`src/rtl/mem_arbiter_ctrl_if.sv`:
```
// Signal bundle between the IF/MEM pipeline stages, the byte-wide RAM/IO port and the arbiter.
// The arbiter connects through the slave modport; the pipeline/RAM side uses master.
interface mem_arbiter_ctrl_if #(
  parameter int ADDR_W = 32
);
  logic              rdy_in;
  logic              branch_flush;
  logic              if_req;
  logic [ADDR_W-1:0] if_addr;
  logic              if_done;
  logic [31:0]       if_inst;
  logic              mem_req;
  logic              mem_we;
  logic [1:0]        mem_size;
  logic [ADDR_W-1:0] mem_addr;
  logic [31:0]       mem_wdata;
  logic              mem_done;
  logic [31:0]       mem_rdata;
  logic              stall_req_if;
  logic              stall_req_mem;
  logic [7:0]        ram_din;
  logic [7:0]        ram_dout;
  logic [ADDR_W-1:0] ram_a;
  logic              ram_wr;
  logic              io_buffer_full;

  modport slave (
    input  rdy_in, branch_flush, if_req, if_addr, mem_req, mem_we, mem_size,
           mem_addr, mem_wdata, ram_din, io_buffer_full,
    output if_done, if_inst, mem_done, mem_rdata, stall_req_if, stall_req_mem,
           ram_dout, ram_a, ram_wr
  );

  modport master (
    output rdy_in, branch_flush, if_req, if_addr, mem_req, mem_we, mem_size,
           mem_addr, mem_wdata, ram_din, io_buffer_full,
    input  if_done, if_inst, mem_done, mem_rdata, stall_req_if, stall_req_mem,
           ram_dout, ram_a, ram_wr
  );
endinterface

```
`src/rtl/mem_arbiter_ctrl.sv`:
```
// Arbiter for the byte-wide RAM/IO port: serialises IF fetches and MEM loads/stores
// into byte cycles, MEM first, with fetch abort on branch flush and IO write back-pressure.
module mem_arbiter_ctrl #(
  parameter int         ADDR_W = 32,
  parameter logic [1:0] IO_HI  = 2'b11
) (
  input logic               clk_in,
  input logic               rst_in,
  mem_arbiter_ctrl_if.slave bus
);
  typedef enum logic [1:0] {IDLE, IF_RD, MEM_RD, MEM_WR} state_t;

  state_t            r_state, w_state_nxt;
  logic [2:0]        r_cnt, w_cnt_nxt;
  logic [2:0]        r_n, w_n_req;
  logic [ADDR_W-1:0] r_base;
  logic [ADDR_W-1:0] w_addr;
  logic [31:0]       r_wdata, r_data, r_if_inst, r_mem_rdata;
  logic [31:0]       w_asm;
  logic              r_if_done, r_mem_done;
  logic              w_if_done, w_mem_done;
  logic              w_grant_if, w_grant_mem, w_fin_if, w_fin_mem;
  logic              w_io_blk, w_capture;

  // Done pulses are held back while the block is frozen and released when rdy_in returns.
  assign w_if_done  = r_if_done & bus.rdy_in;
  assign w_mem_done = r_mem_done & bus.rdy_in;

  assign w_addr    = r_base + ADDR_W'(r_cnt);
  assign w_io_blk  = (r_base[17:16] == IO_HI) & bus.io_buffer_full;
  assign w_capture = ((r_state == IF_RD) || (r_state == MEM_RD)) && (r_cnt != 3'd0);

  always_comb begin
    w_n_req = 3'd4;
    case (bus.mem_size)
      2'd0:    w_n_req = 3'd1;
      2'd1:    w_n_req = 3'd2;
      default: w_n_req = 3'd4;
    endcase
  end

  // Read data arrives one cycle behind its address, so count cnt lands in byte cnt-1.
  always_comb begin
    w_asm = r_data;
    case (r_cnt)
      3'd1:    w_asm[7:0]   = bus.ram_din;
      3'd2:    w_asm[15:8]  = bus.ram_din;
      3'd3:    w_asm[23:16] = bus.ram_din;
      3'd4:    w_asm[31:24] = bus.ram_din;
      default: ;
    endcase
  end

  always_ff @(posedge clk_in) begin
    if (rst_in) begin
      r_state <= IDLE;
      r_cnt   <= 3'd0;
    end else if (bus.rdy_in) begin
      r_state <= w_state_nxt;
      r_cnt   <= w_cnt_nxt;
    end
  end

  always_comb begin
    w_state_nxt  = r_state;
    w_cnt_nxt    = r_cnt;
    w_grant_if   = 1'b0;
    w_grant_mem  = 1'b0;
    w_fin_if     = 1'b0;
    w_fin_mem    = 1'b0;
    bus.ram_a    = '0;
    bus.ram_wr   = 1'b0;
    bus.ram_dout = 8'h00;
    unique case (r_state)
      IDLE: begin
        // The cycle carrying a done pulse is a turnaround cycle: nobody is granted.
        if (bus.rdy_in && !w_if_done && !w_mem_done) begin
          if (bus.mem_req) begin
            w_grant_mem = 1'b1;
            w_state_nxt = bus.mem_we ? MEM_WR : MEM_RD;
            w_cnt_nxt   = 3'd0;
          end else if (bus.if_req && !bus.branch_flush) begin
            w_grant_if  = 1'b1;
            w_state_nxt = IF_RD;
            w_cnt_nxt   = 3'd0;
          end
        end
      end
      IF_RD, MEM_RD: begin
        if (r_cnt < r_n) bus.ram_a = w_addr;
        if (bus.rdy_in) begin
          w_cnt_nxt = r_cnt + 3'd1;
          if ((r_state == IF_RD) && bus.branch_flush) begin
            w_state_nxt = IDLE;
            w_cnt_nxt   = 3'd0;
          end else if (r_cnt == r_n) begin
            w_state_nxt = IDLE;
            w_cnt_nxt   = 3'd0;
            w_fin_if    = (r_state == IF_RD);
            w_fin_mem   = (r_state == MEM_RD);
          end
        end
      end
      MEM_WR: begin
        bus.ram_a    = w_addr;
        bus.ram_dout = r_wdata[{r_cnt[1:0], 3'b000} +: 8];
        bus.ram_wr   = bus.rdy_in & ~w_io_blk;
        if (bus.rdy_in && !w_io_blk) begin
          w_cnt_nxt = r_cnt + 3'd1;
          if (r_cnt == r_n - 3'd1) begin
            w_state_nxt = IDLE;
            w_cnt_nxt   = 3'd0;
            w_fin_mem   = 1'b1;
          end
        end
      end
      default: w_state_nxt = IDLE;
    endcase
  end

  always_ff @(posedge clk_in) begin
    if (rst_in) begin
      r_base      <= '0;
      r_n         <= 3'd0;
      r_wdata     <= '0;
      r_data      <= '0;
      r_if_inst   <= '0;
      r_mem_rdata <= '0;
      r_if_done   <= 1'b0;
      r_mem_done  <= 1'b0;
    end else if (bus.rdy_in) begin
      r_if_done  <= w_fin_if;
      r_mem_done <= w_fin_mem;
      // Assembly register is cleared per access so short loads come out zero-extended.
      if (w_grant_mem) begin
        r_base  <= bus.mem_addr;
        r_n     <= w_n_req;
        r_wdata <= bus.mem_wdata;
        r_data  <= '0;
      end else if (w_grant_if) begin
        r_base  <= bus.if_addr;
        r_n     <= 3'd4;
        r_data  <= '0;
      end else if (w_capture) begin
        r_data  <= w_asm;
      end
      if (w_fin_if) r_if_inst <= w_asm;
      if (w_fin_mem && (r_state == MEM_RD)) r_mem_rdata <= w_asm;
    end
  end

  assign bus.if_done       = w_if_done;
  assign bus.mem_done      = w_mem_done;
  assign bus.if_inst       = r_if_inst;
  assign bus.mem_rdata     = r_mem_rdata;
  assign bus.stall_req_if  = bus.if_req & ~w_if_done;
  assign bus.stall_req_mem = bus.mem_req & ~w_mem_done;
endmodule
```
`src/flat_wrapper.sv`:
```
// flat-port wrapper written by rule: the top's interface ports become plain ports
module mem_arbiter_ctrl_flat 
#(
  parameter int         ADDR_W = 32,
  parameter logic [1:0] IO_HI  = 2'b11
)
  (clk_in, rst_in, bus_rdy_in, bus_branch_flush, bus_if_req, bus_if_addr, bus_mem_req, bus_mem_we, bus_mem_size, bus_mem_addr, bus_mem_wdata, bus_ram_din, bus_io_buffer_full, bus_if_done, bus_if_inst, bus_mem_done, bus_mem_rdata, bus_stall_req_if, bus_stall_req_mem, bus_ram_dout, bus_ram_a, bus_ram_wr);
  mem_arbiter_ctrl_if #(.ADDR_W(ADDR_W)) bus_i ();
  input logic clk_in;
  input logic rst_in;
  input wire logic [$bits(bus_i.rdy_in)-1:0] bus_rdy_in;
  input wire logic [$bits(bus_i.branch_flush)-1:0] bus_branch_flush;
  input wire logic [$bits(bus_i.if_req)-1:0] bus_if_req;
  input wire logic [$bits(bus_i.if_addr)-1:0] bus_if_addr;
  input wire logic [$bits(bus_i.mem_req)-1:0] bus_mem_req;
  input wire logic [$bits(bus_i.mem_we)-1:0] bus_mem_we;
  input wire logic [$bits(bus_i.mem_size)-1:0] bus_mem_size;
  input wire logic [$bits(bus_i.mem_addr)-1:0] bus_mem_addr;
  input wire logic [$bits(bus_i.mem_wdata)-1:0] bus_mem_wdata;
  input wire logic [$bits(bus_i.ram_din)-1:0] bus_ram_din;
  input wire logic [$bits(bus_i.io_buffer_full)-1:0] bus_io_buffer_full;
  output wire logic [$bits(bus_i.if_done)-1:0] bus_if_done;
  output wire logic [$bits(bus_i.if_inst)-1:0] bus_if_inst;
  output wire logic [$bits(bus_i.mem_done)-1:0] bus_mem_done;
  output wire logic [$bits(bus_i.mem_rdata)-1:0] bus_mem_rdata;
  output wire logic [$bits(bus_i.stall_req_if)-1:0] bus_stall_req_if;
  output wire logic [$bits(bus_i.stall_req_mem)-1:0] bus_stall_req_mem;
  output wire logic [$bits(bus_i.ram_dout)-1:0] bus_ram_dout;
  output wire logic [$bits(bus_i.ram_a)-1:0] bus_ram_a;
  output wire logic [$bits(bus_i.ram_wr)-1:0] bus_ram_wr;
  assign bus_i.rdy_in = bus_rdy_in;
  assign bus_i.branch_flush = bus_branch_flush;
  assign bus_i.if_req = bus_if_req;
  assign bus_i.if_addr = bus_if_addr;
  assign bus_i.mem_req = bus_mem_req;
  assign bus_i.mem_we = bus_mem_we;
  assign bus_i.mem_size = bus_mem_size;
  assign bus_i.mem_addr = bus_mem_addr;
  assign bus_i.mem_wdata = bus_mem_wdata;
  assign bus_i.ram_din = bus_ram_din;
  assign bus_i.io_buffer_full = bus_io_buffer_full;
  assign bus_if_done = bus_i.if_done;
  assign bus_if_inst = bus_i.if_inst;
  assign bus_mem_done = bus_i.mem_done;
  assign bus_mem_rdata = bus_i.mem_rdata;
  assign bus_stall_req_if = bus_i.stall_req_if;
  assign bus_stall_req_mem = bus_i.stall_req_mem;
  assign bus_ram_dout = bus_i.ram_dout;
  assign bus_ram_a = bus_i.ram_a;
  assign bus_ram_wr = bus_i.ram_wr;
  mem_arbiter_ctrl #(.ADDR_W(ADDR_W), .IO_HI(IO_HI)) u_core (.clk_in(clk_in), .rst_in(rst_in), .bus(bus_i));
endmodule
```
`config.mk`:
```
export PLATFORM = ihp-sg13g2
export DESIGN_NAME = mem_arbiter_ctrl_flat
export DESIGN_NICKNAME = d
export VERILOG_FILES = /design/src/rtl/mem_arbiter_ctrl_if.sv /design/src/rtl/mem_arbiter_ctrl.sv /design/src/flat_wrapper.sv
export SDC_FILE = /design/constraint.sdc
export NUM_CORES = 1
export LEC_CHECK = 0
export ABC_CLOCK_PERIOD_IN_PS = 1400
export BUFFER_PORTS_ARGS = -buffer_cell sg13g2_buf_1
export CAP_MARGIN = 10
export CORE_MARGIN = 20
export CORE_UTILIZATION = 57
export CTS_BUF_LIST = sg13g2_buf_8
export DETAILED_ROUTE_END_ITERATION = 12
export HOLD_SLACK_MARGIN = 0.15
export PLACE_DENSITY = 0.81
export SYNTH_ARGS = -nofsm -noshare
export SYNTH_HDL_FRONTEND = slang
export SYNTH_SLANG_ARGS = --single-unit
```
`constraint.sdc`:
```
create_clock -name clk_in -period 1.4 [get_ports clk_in]
set_input_delay 0.07 -clock clk_in [delete_from_list [all_inputs] [get_ports clk_in]]
set_output_delay 0.07 -clock clk_in [all_outputs]
set_load 0.03 [all_outputs]
```
==> impl_metrics.csv, run 1 <==
group,metric,value,unit
run_status,run_status,"finished, violations left",
run_status,violations,"fanout limit, setup timing",
final_layout,drive_above_1_share,0.188,
floorplan,core,0.0294,sq mm
global_route,grt_pass1_vias,9920,
setup_path,crit_chain,"nand4_1 -> or3_1 -> nor4_2 -> buf_2 -> buf_8 -> nand2_2 -> xor2_1 -> nor2_1 -> buf_2",
detailed_routing,wl_metal3,21.4,mm
sta,worst_slack,-369,ps
detailed_routing,wl_per_cell,30.9,microns
floorplan,dieArea,0.0455,sq mm
sta,relSlewSlack,0.892,
detailed_routing,vias,10500,
clock_network,clock_latency,310,ps
setup_path,r2r_cells,9,
global_route,grt_pass1_wl,74.1,mm
detailed_routing,wl_metal2,26.8,mm
yosys,ys_seq_elements,170,
clock_network,htreeDepth,5,
sta,min_period,1770,ps
clock_network,root_buffer,"buf_8",
global_route,grtUsageTotal,0.144,
final_layout,nets,1848,
yosys,synth_cells,1065,
clock_network,cts_made_buffers,49,
floorplan,die_y,213,microns
final_layout,area_growth,48.6,%
power,ir_drop,7.75,mV
yosys,avgSynthCellArea,16.1,sq um
sta,setup_viol,32,
setup_path,crit_family,"simple AND/OR/NAND/NOR gates",
sta,min_period_over_period,1.26,
setup_path,r2r-end,"u_core.bus.if_inst[30]",
setup_path,max_stage_delay,220,ps
sta,setup_tns,-7270,ps
power,p_leak,494,nW
setup_path,crit_path_top_delay_cell,"or3_1",
power,power.internal,0.0102,W
sta,max_freq,565,MHz
final_layout,final_common_cell,"buf_1",
power,p_sw,0.00255,W
global_route,gr-total-overflow,0,
setup_path,crit_path_end_kind,"output port",
setup_path,cp-start-kind,"flip-flop",
setup_path,crit_buf_inv,3,
sta,rsz0062_at_grt,"yes",
sta,drv_fanout,1,
floorplan,placementRows,45,
worst_hold_path,holdPathEnd,"u_core.r_mem_done",
place,place.gp.congestion,0.581,
global_route,grt_max_degree,17,
place,placed_area,0.0204,sq mm
yosys,yosysWarnings,1,
setup_path,crit_required,1330,ps
detailed_routing,drt-initial-drc-count,840,
floorplan,start_util,0.582,
clock_network,cts.sinks,170,
sta,worst_slew_pin_slew,272,ps
flow_run,cap_violations,0,
floorplan,pin_count,223,
power,switching_share,0.200,
clock_network,clkSlewWorstSetupHoldPaths,30,ps
sta,clock_skew,10.1,ps
final_layout,layout_common_cells,"317 x buf_1, 170 x tiehi, 166 x nor2_1",
yosys,synth-seq-area-share,0.486,
detailed_routing,wl_metal4,5.53,mm
sta,hold_viol,0,
detailed_routing,post-route-drc-count,0,
yosys,syn_area,0.0171,sq mm
worst_hold_path,hold_depth,5,
setup_path,cp_max_fo,5,
detailed_routing,first_pass_iters,5,
clock_network,cts_tree,"done",
final_layout,diodes,0,
detailed_routing,ant_nets,0,
power,pwr-share-comb,0.129,
setup_path,reg2reg_slack,0,ps
worst_hold_path,min_from,"bus_io_buffer_full",
setup_path,crit_top_cell,"buf_2",
place,dp_worst_setup_slack,-32.8,ps
sta,whs,230,ps
clock_network,clock_path_buffers,3,
worst_hold_path,hp-class,"input port to flip-flop",
final_layout,stdcell_area,0.0254,sq mm
setup_path,rr_startpoint,"u_core.r_cnt[1]",
floorplan,die_x,213,microns
detailed_routing,drt_wl_total,53.8,mm
global_route,antenna_found_initial,0,
power,pwr-share-clk,0.326,
setup_path,worst-setup-path-type,"flip-flop to output port",
setup_path,critPathArrivalTime,1700,ps
sta,drv_slew,0,
place,port_buffers,222,
place,hpwlAfterDp,30.7,mm
detailed_routing,avgViaCountPerCell,6.03,
yosys,synth_cell_types,36,
power,p_per_area,501,mW/mm^2
power,p_seq_frac,0.545,
floorplan,tap-cell-count,0,
-- cells by family (layout without fill, tap and decap cells) --
| family | Yosys count | after routing | synth area share |
|---|---|---|---|
| other | 1 | 170 | 0.000424 |
| AOI/OAI and AO/OA | 84 | 84 | 0.0458 |
| xor gates and xnor gates | 41 | 41 | 0.0348 |
| muxes | 73 | 73 | 0.0867 |
| DFF | 170 | 170 | 0.486 |
| and+or+nand+nor | 588 | 588 | 0.284 |
| buffers and inverters | 108 | 616 | 0.0621 |
-- registers in the layout, indices dropped and copies added, names as in the netlist, 2 cells and up --
name                  count
u_core.r_wdata           32
u_core.r_n                3
u_core.r_cnt              3
u_core.bus.mem_rdata     32
u_core.bus.if_inst       32
u_core.r_base            32
u_core.r_state            2
u_core.r_data            32
-- synth_stat cells (all sizes together) --
| cell | count | area [sq um] |
|---|---|---|
| o21ai | 7 | 63.5 |
| a21oi | 72 | 659 |
| xnor2 | 14 | 203 |
| mux2 | 65 | 1180 |
| dfrbpq | 170 | 8330 |
| nor2 | 249 | 1820 |
| nor4 | 6 | 98.0 |
| buf | 97 | 1000 |
| a221oi | 2 | 29.0 |
| nand2 | 120 | 871 |
| or3 | 5 | 63.5 |
| and4 | 7 | 102 |
| mux4 | 8 | 305 |
| nand4 | 10 | 109 |
| and3 | 4 | 50.8 |
| tiehi | 1 | 7.26 |
| nor3 | 104 | 965 |
| inv | 11 | 59.9 |
| nand2b | 2 | 18.1 |
| xor2 | 27 | 392 |
| nand3b | 1 | 12.7 |
| nand3 | 51 | 463 |
| a22oi | 3 | 32.5 |
| nor2b | 7 | 67.1 |
| or2 | 4 | 36.3 |
| and2 | 15 | 136 |
| or4 | 3 | 43.5 |
-- stage by stage --
stage	cells	util	total power (W)
3_3_place_gp	1516	0.695	0.00810
5_1_grt	1742	0.866	0.0131
3_5_place_dp	1517	0.695	0.00813
2_1_floorplan	1234	-	0.00778
6_report	1742	0.866	0.0127
4_1_cts	1726	0.838	0.0125
-- per-layer routing --
| metal | vias to the layer above | part of all wire | global-route usage |
|---|---|---|---|
| Metal5 | - | 0.000056 | 0 |
| Metal4 | 2 | 0.10 | 0.0186 |
| Metal3 | 696 | 0.40 | 0.204 |
| Metal2 | 4938 | 0.50 | 0.376 |
| Metal1 | 4872 | - | - |
-- area by class of cell --
type	count	area, sq um
tie	170	1230
clock inverter	10	54.4
multi-input combinational	786	8340
sequential	170	8350
fill	898	3950
inverter	11	72.6
clock buffer	49	1160
timing repair buffer	546	6240
-- power groups by stage --
stage	logic, W	registers [W]	clock network [W]
after floorplan	0.000751	0.00703	0
after global placement	0.00113	0.00697	0
after CTS	0.00144	0.00693	0.00410
after global routing	0.00174	0.00696	0.00436
after detailed placement	0.00115	0.00698	0
final	0.00164	0.00695	0.00416
-- tightest hold or removal path, delay by kind of cell --
kind	cells	cell delay (ps)
AOI/OAI and AO/OA	2	130
buffers and inverters	1	60
and+or+nand+nor	2	220
-- timing repair --
item                                    in CTS  in global routing
pin swaps                                   70                 66
endpoints found under the hold margin      101                  1
gates resized for setup                    165                143
setup buffers                               42                 28
endpoints found under the setup margin      56                169
hold buffers                               109                  1
-- worst max path at each step --
stage | from | endpoint | slack [ps] | cells past startpoint
final | u_core.r_base[9] | bus_ram_a[26] | -370 | 9
after global routing | u_core.r_base[18] | bus_ram_a[26] | -460 | 10
after CTS | u_core.r_base[6] | bus_ram_a[19] | -290 | 9
after detailed placement | u_core.r_cnt[0] | u_core.bus.mem_rdata[16] | -30 | 8
after global placement | u_core.r_cnt[1] | u_core.bus.if_inst[12] | 10 | 8
after floorplan | u_core.r_base[6] | bus_ram_a[25] | 30 | 8
Note: power is estimated with default switching activity, not from simulation.
==> inputs of run 2 (changes only) <==
- SKIP_LAST_GASP: unset -> 1
- SLEW_MARGIN: unset -> 25
- TNS_END_PERCENT: unset -> 30
==> run 2 against run 1 <==
  * The run still ends with fanout limit, setup timing unresolved
  * Critical path depth unchanged
  * Count of clock-buffer cells in the layout unchanged
  * Clock power decreased by 1%
  * Routed wire length shrank 1.4%
  * First-iteration DRC count shrank 1.1%
  * Core utilization down 0.68 points
  * Via count rose by 0.20%
  * Sequential share of layout area rose by 0.26 points
  * Largest cell class unchanged
==> impl_metrics.csv, run 2 (synthesis results as in run 1) <==
group,metric,value,unit
power,p_per_area,505,mW/mm^2
worst_hold_path,hp-class,"input port to flip-flop",
setup_path,rr_startpoint,"u_core.r_cnt[0]",
global_route,grt_pass1_vias,9818,
detailed_routing,drt_wl_total,53.0,mm
setup_path,max_stage_delay,210,ps
setup_path,reg2reg_slack,-230,ps
power,finalPower,0.0127,W
setup_path,r2r_cells,13,
global_route,antenna_found_initial,1,
floorplan,pin_count,223,
clock_network,cts_made_buffers,49,
setup_path,crit_required,1330,ps
detailed_routing,vias,10500,
final_layout,area_growth,47.5,%
setup_path,cp_max_fo,5,
floorplan,start_util,0.582,
sta,min_period,1820,ps
sta,hold_viol,0,
worst_hold_path,holdPathEnd,"u_core.r_state[1]",
power,p_leak,488,nW
floorplan,die_x,213,microns
worst_hold_path,hold_depth,5,
sta,setup_viol,147,
final_layout,stdcell_area,0.0252,sq mm
sta,min_period_over_period,1.30,
sta,worst_slew_pin_slew,276,ps
sta,drv_fanout,1,
detailed_routing,avgViaCountPerCell,6.00,
flow_run,cap_violations,0,
detailed_routing,wl_metal3,21.0,mm
setup_path,r2r-end,"u_core.bus.if_inst[17]",
clock_network,cts.sinks,170,
clock_network,htreeDepth,5,
detailed_routing,ant_nets,0,
setup_path,crit_buf_inv,3,
sta,relSlewSlack,0.890,
setup_path,worst-path-stages,9,
final_layout,final_common_cell,"buf_1",
global_route,grt_max_degree,17,
floorplan,core,0.0294,sq mm
final_layout,fin_util,0.859,
clock_network,clkSlewWorstSetupHoldPaths,30,ps
setup_path,worst-setup-path-type,"flip-flop to output port",
setup_path,crit_path_end_kind,"output port",
global_route,grtUsageTotal,0.140,
setup_path,crit_family,"simple AND/OR/NAND/NOR gates",
sta,max_freq,551,MHz
floorplan,dieArea,0.0455,sq mm
sta,whs,217,ps
final_layout,drive_above_1_share,0.148,
detailed_routing,drt-initial-drc-count,831,
place,place.gp.congestion,0.581,
setup_path,critPathArrivalTime,1750,ps
clock_network,cts_tree,"done",
detailed_routing,wl_metal2,26.7,mm
sta,rsz0062_at_grt,"yes",
sta,drv_slew,0,
final_layout,nets,1859,
clock_network,clock_path_buffers,3,
floorplan,die_y,213,microns
setup_path,crit_chain,"nand4_1 -> or3_1 -> buf_1 -> nor4_2 -> buf_2 -> nand3_1 -> xor2_1 -> nor2_1 -> buf_2",
sta,worst_slack,-416,ps
global_route,gr-total-overflow,0,
sta,clock_skew,11.0,ps
place,placed_area,0.0204,sq mm
detailed_routing,first_pass_iters,5,
worst_hold_path,min_from,"bus_rdy_in",
detailed_routing,wl_per_cell,30.2,microns
power,ir_drop,9.11,mV
detailed_routing,post-route-drc-count,0,
clock_network,root_buffer,"buf_8",
setup_path,crit_path_top_delay_cell,"or3_1",
final_layout,layout_common_cells,"335 x buf_1, 207 x nor2_1, 170 x tiehi",
run_status,violations,"fanout limit, setup timing",
detailed_routing,wl_metal4,5.34,mm
setup_path,cp-start-kind,"flip-flop",
clock_network,clock_latency,310,ps
run_status,run_status,"finished, violations left",
place,hpwlAfterDp,30.7,mm
place,port_buffers,222,
floorplan,placementRows,45,
floorplan,tap-cell-count,0,
global_route,grt_pass1_wl,72.3,mm
setup_path,crit_top_cell,"buf_2",
==> run 2: worst reg2reg max path, stage by stage (launching register included) <==
cell	delay [ps]
dfrbpq_2	200
buf_8	80
buf_16	70
buf_16	70
buf_16	70
xor2_1	100
or3_2	210
buf_1	90
nor3_2	120
buf_2	120
buf_8	90
buf_1	80
nor2_1	40
nor3_1	130
==> run 2: cell type report <==
type	instances	area (sq um)
tie	170	1230
timing repair buffer	557	6330
multi-input combinational	786	8040
inverter	11	72.6
fill	967	4150
sequential	170	8350
clock inverter	10	54.4
clock buffer	49	1160
antenna	1	5.44
==> run 2: per-layer routing <==
| metal | global-route usage | share of wire | up-vias |
|---|---|---|---|
| Metal5 | 0 | 0.00089 | - |
| Metal4 | 0.0141 | 0.10 | 9 |
| Metal3 | 0.202 | 0.40 | 669 |
| Metal2 | 0.364 | 0.50 | 4944 |
| Metal1 | - | - | 4907 |
==> run 2: how the worst max path moves through the flow <==
stage                           startpoint                  endpoint  slack [ps]
final                     u_core.r_base[9]             bus_ram_a[24]        -420
after global routing      u_core.r_base[9]             bus_ram_a[24]        -490
after CTS                 u_core.r_base[6]             bus_ram_a[19]        -290
after detailed placement   u_core.r_cnt[0]  u_core.bus.mem_rdata[16]         -30
after global placement     u_core.r_cnt[1]    u_core.bus.if_inst[12]          10
after floorplan           u_core.r_base[6]             bus_ram_a[25]          30
==> run 2: power breakdown <==
group / switching [W] / internal, W
logic: 0.000872 / 0.000799
clock network: 0.00154 / 0.00258
registers: 0.0000918 / 0.00685
total: 0.00250 / 0.0102
==> run 2: repair_timing <==
| item | 4_1_cts | 5_1_grt |
|---|---|---|
| hold endpoints to repair | 101 | 0 |
| pin swaps | 24 | 42 |
| setup buffers | 26 | 47 |
| hold buffers | 109 | 0 |
| setup endpoints to repair | 56 | 193 |
| resized for setup | 67 | 156 |
==> run 2: through the flow <==
step	worst slack, ps	setup TNS (ps)	instances
after floorplan	28.0	0	1234
after global placement	10.8	0	1516
after detailed placement	-32.8	-205	1517
after CTS	-292	-10240	1711
after global routing	-491	-30920	1754
final	-416	-16970	1754
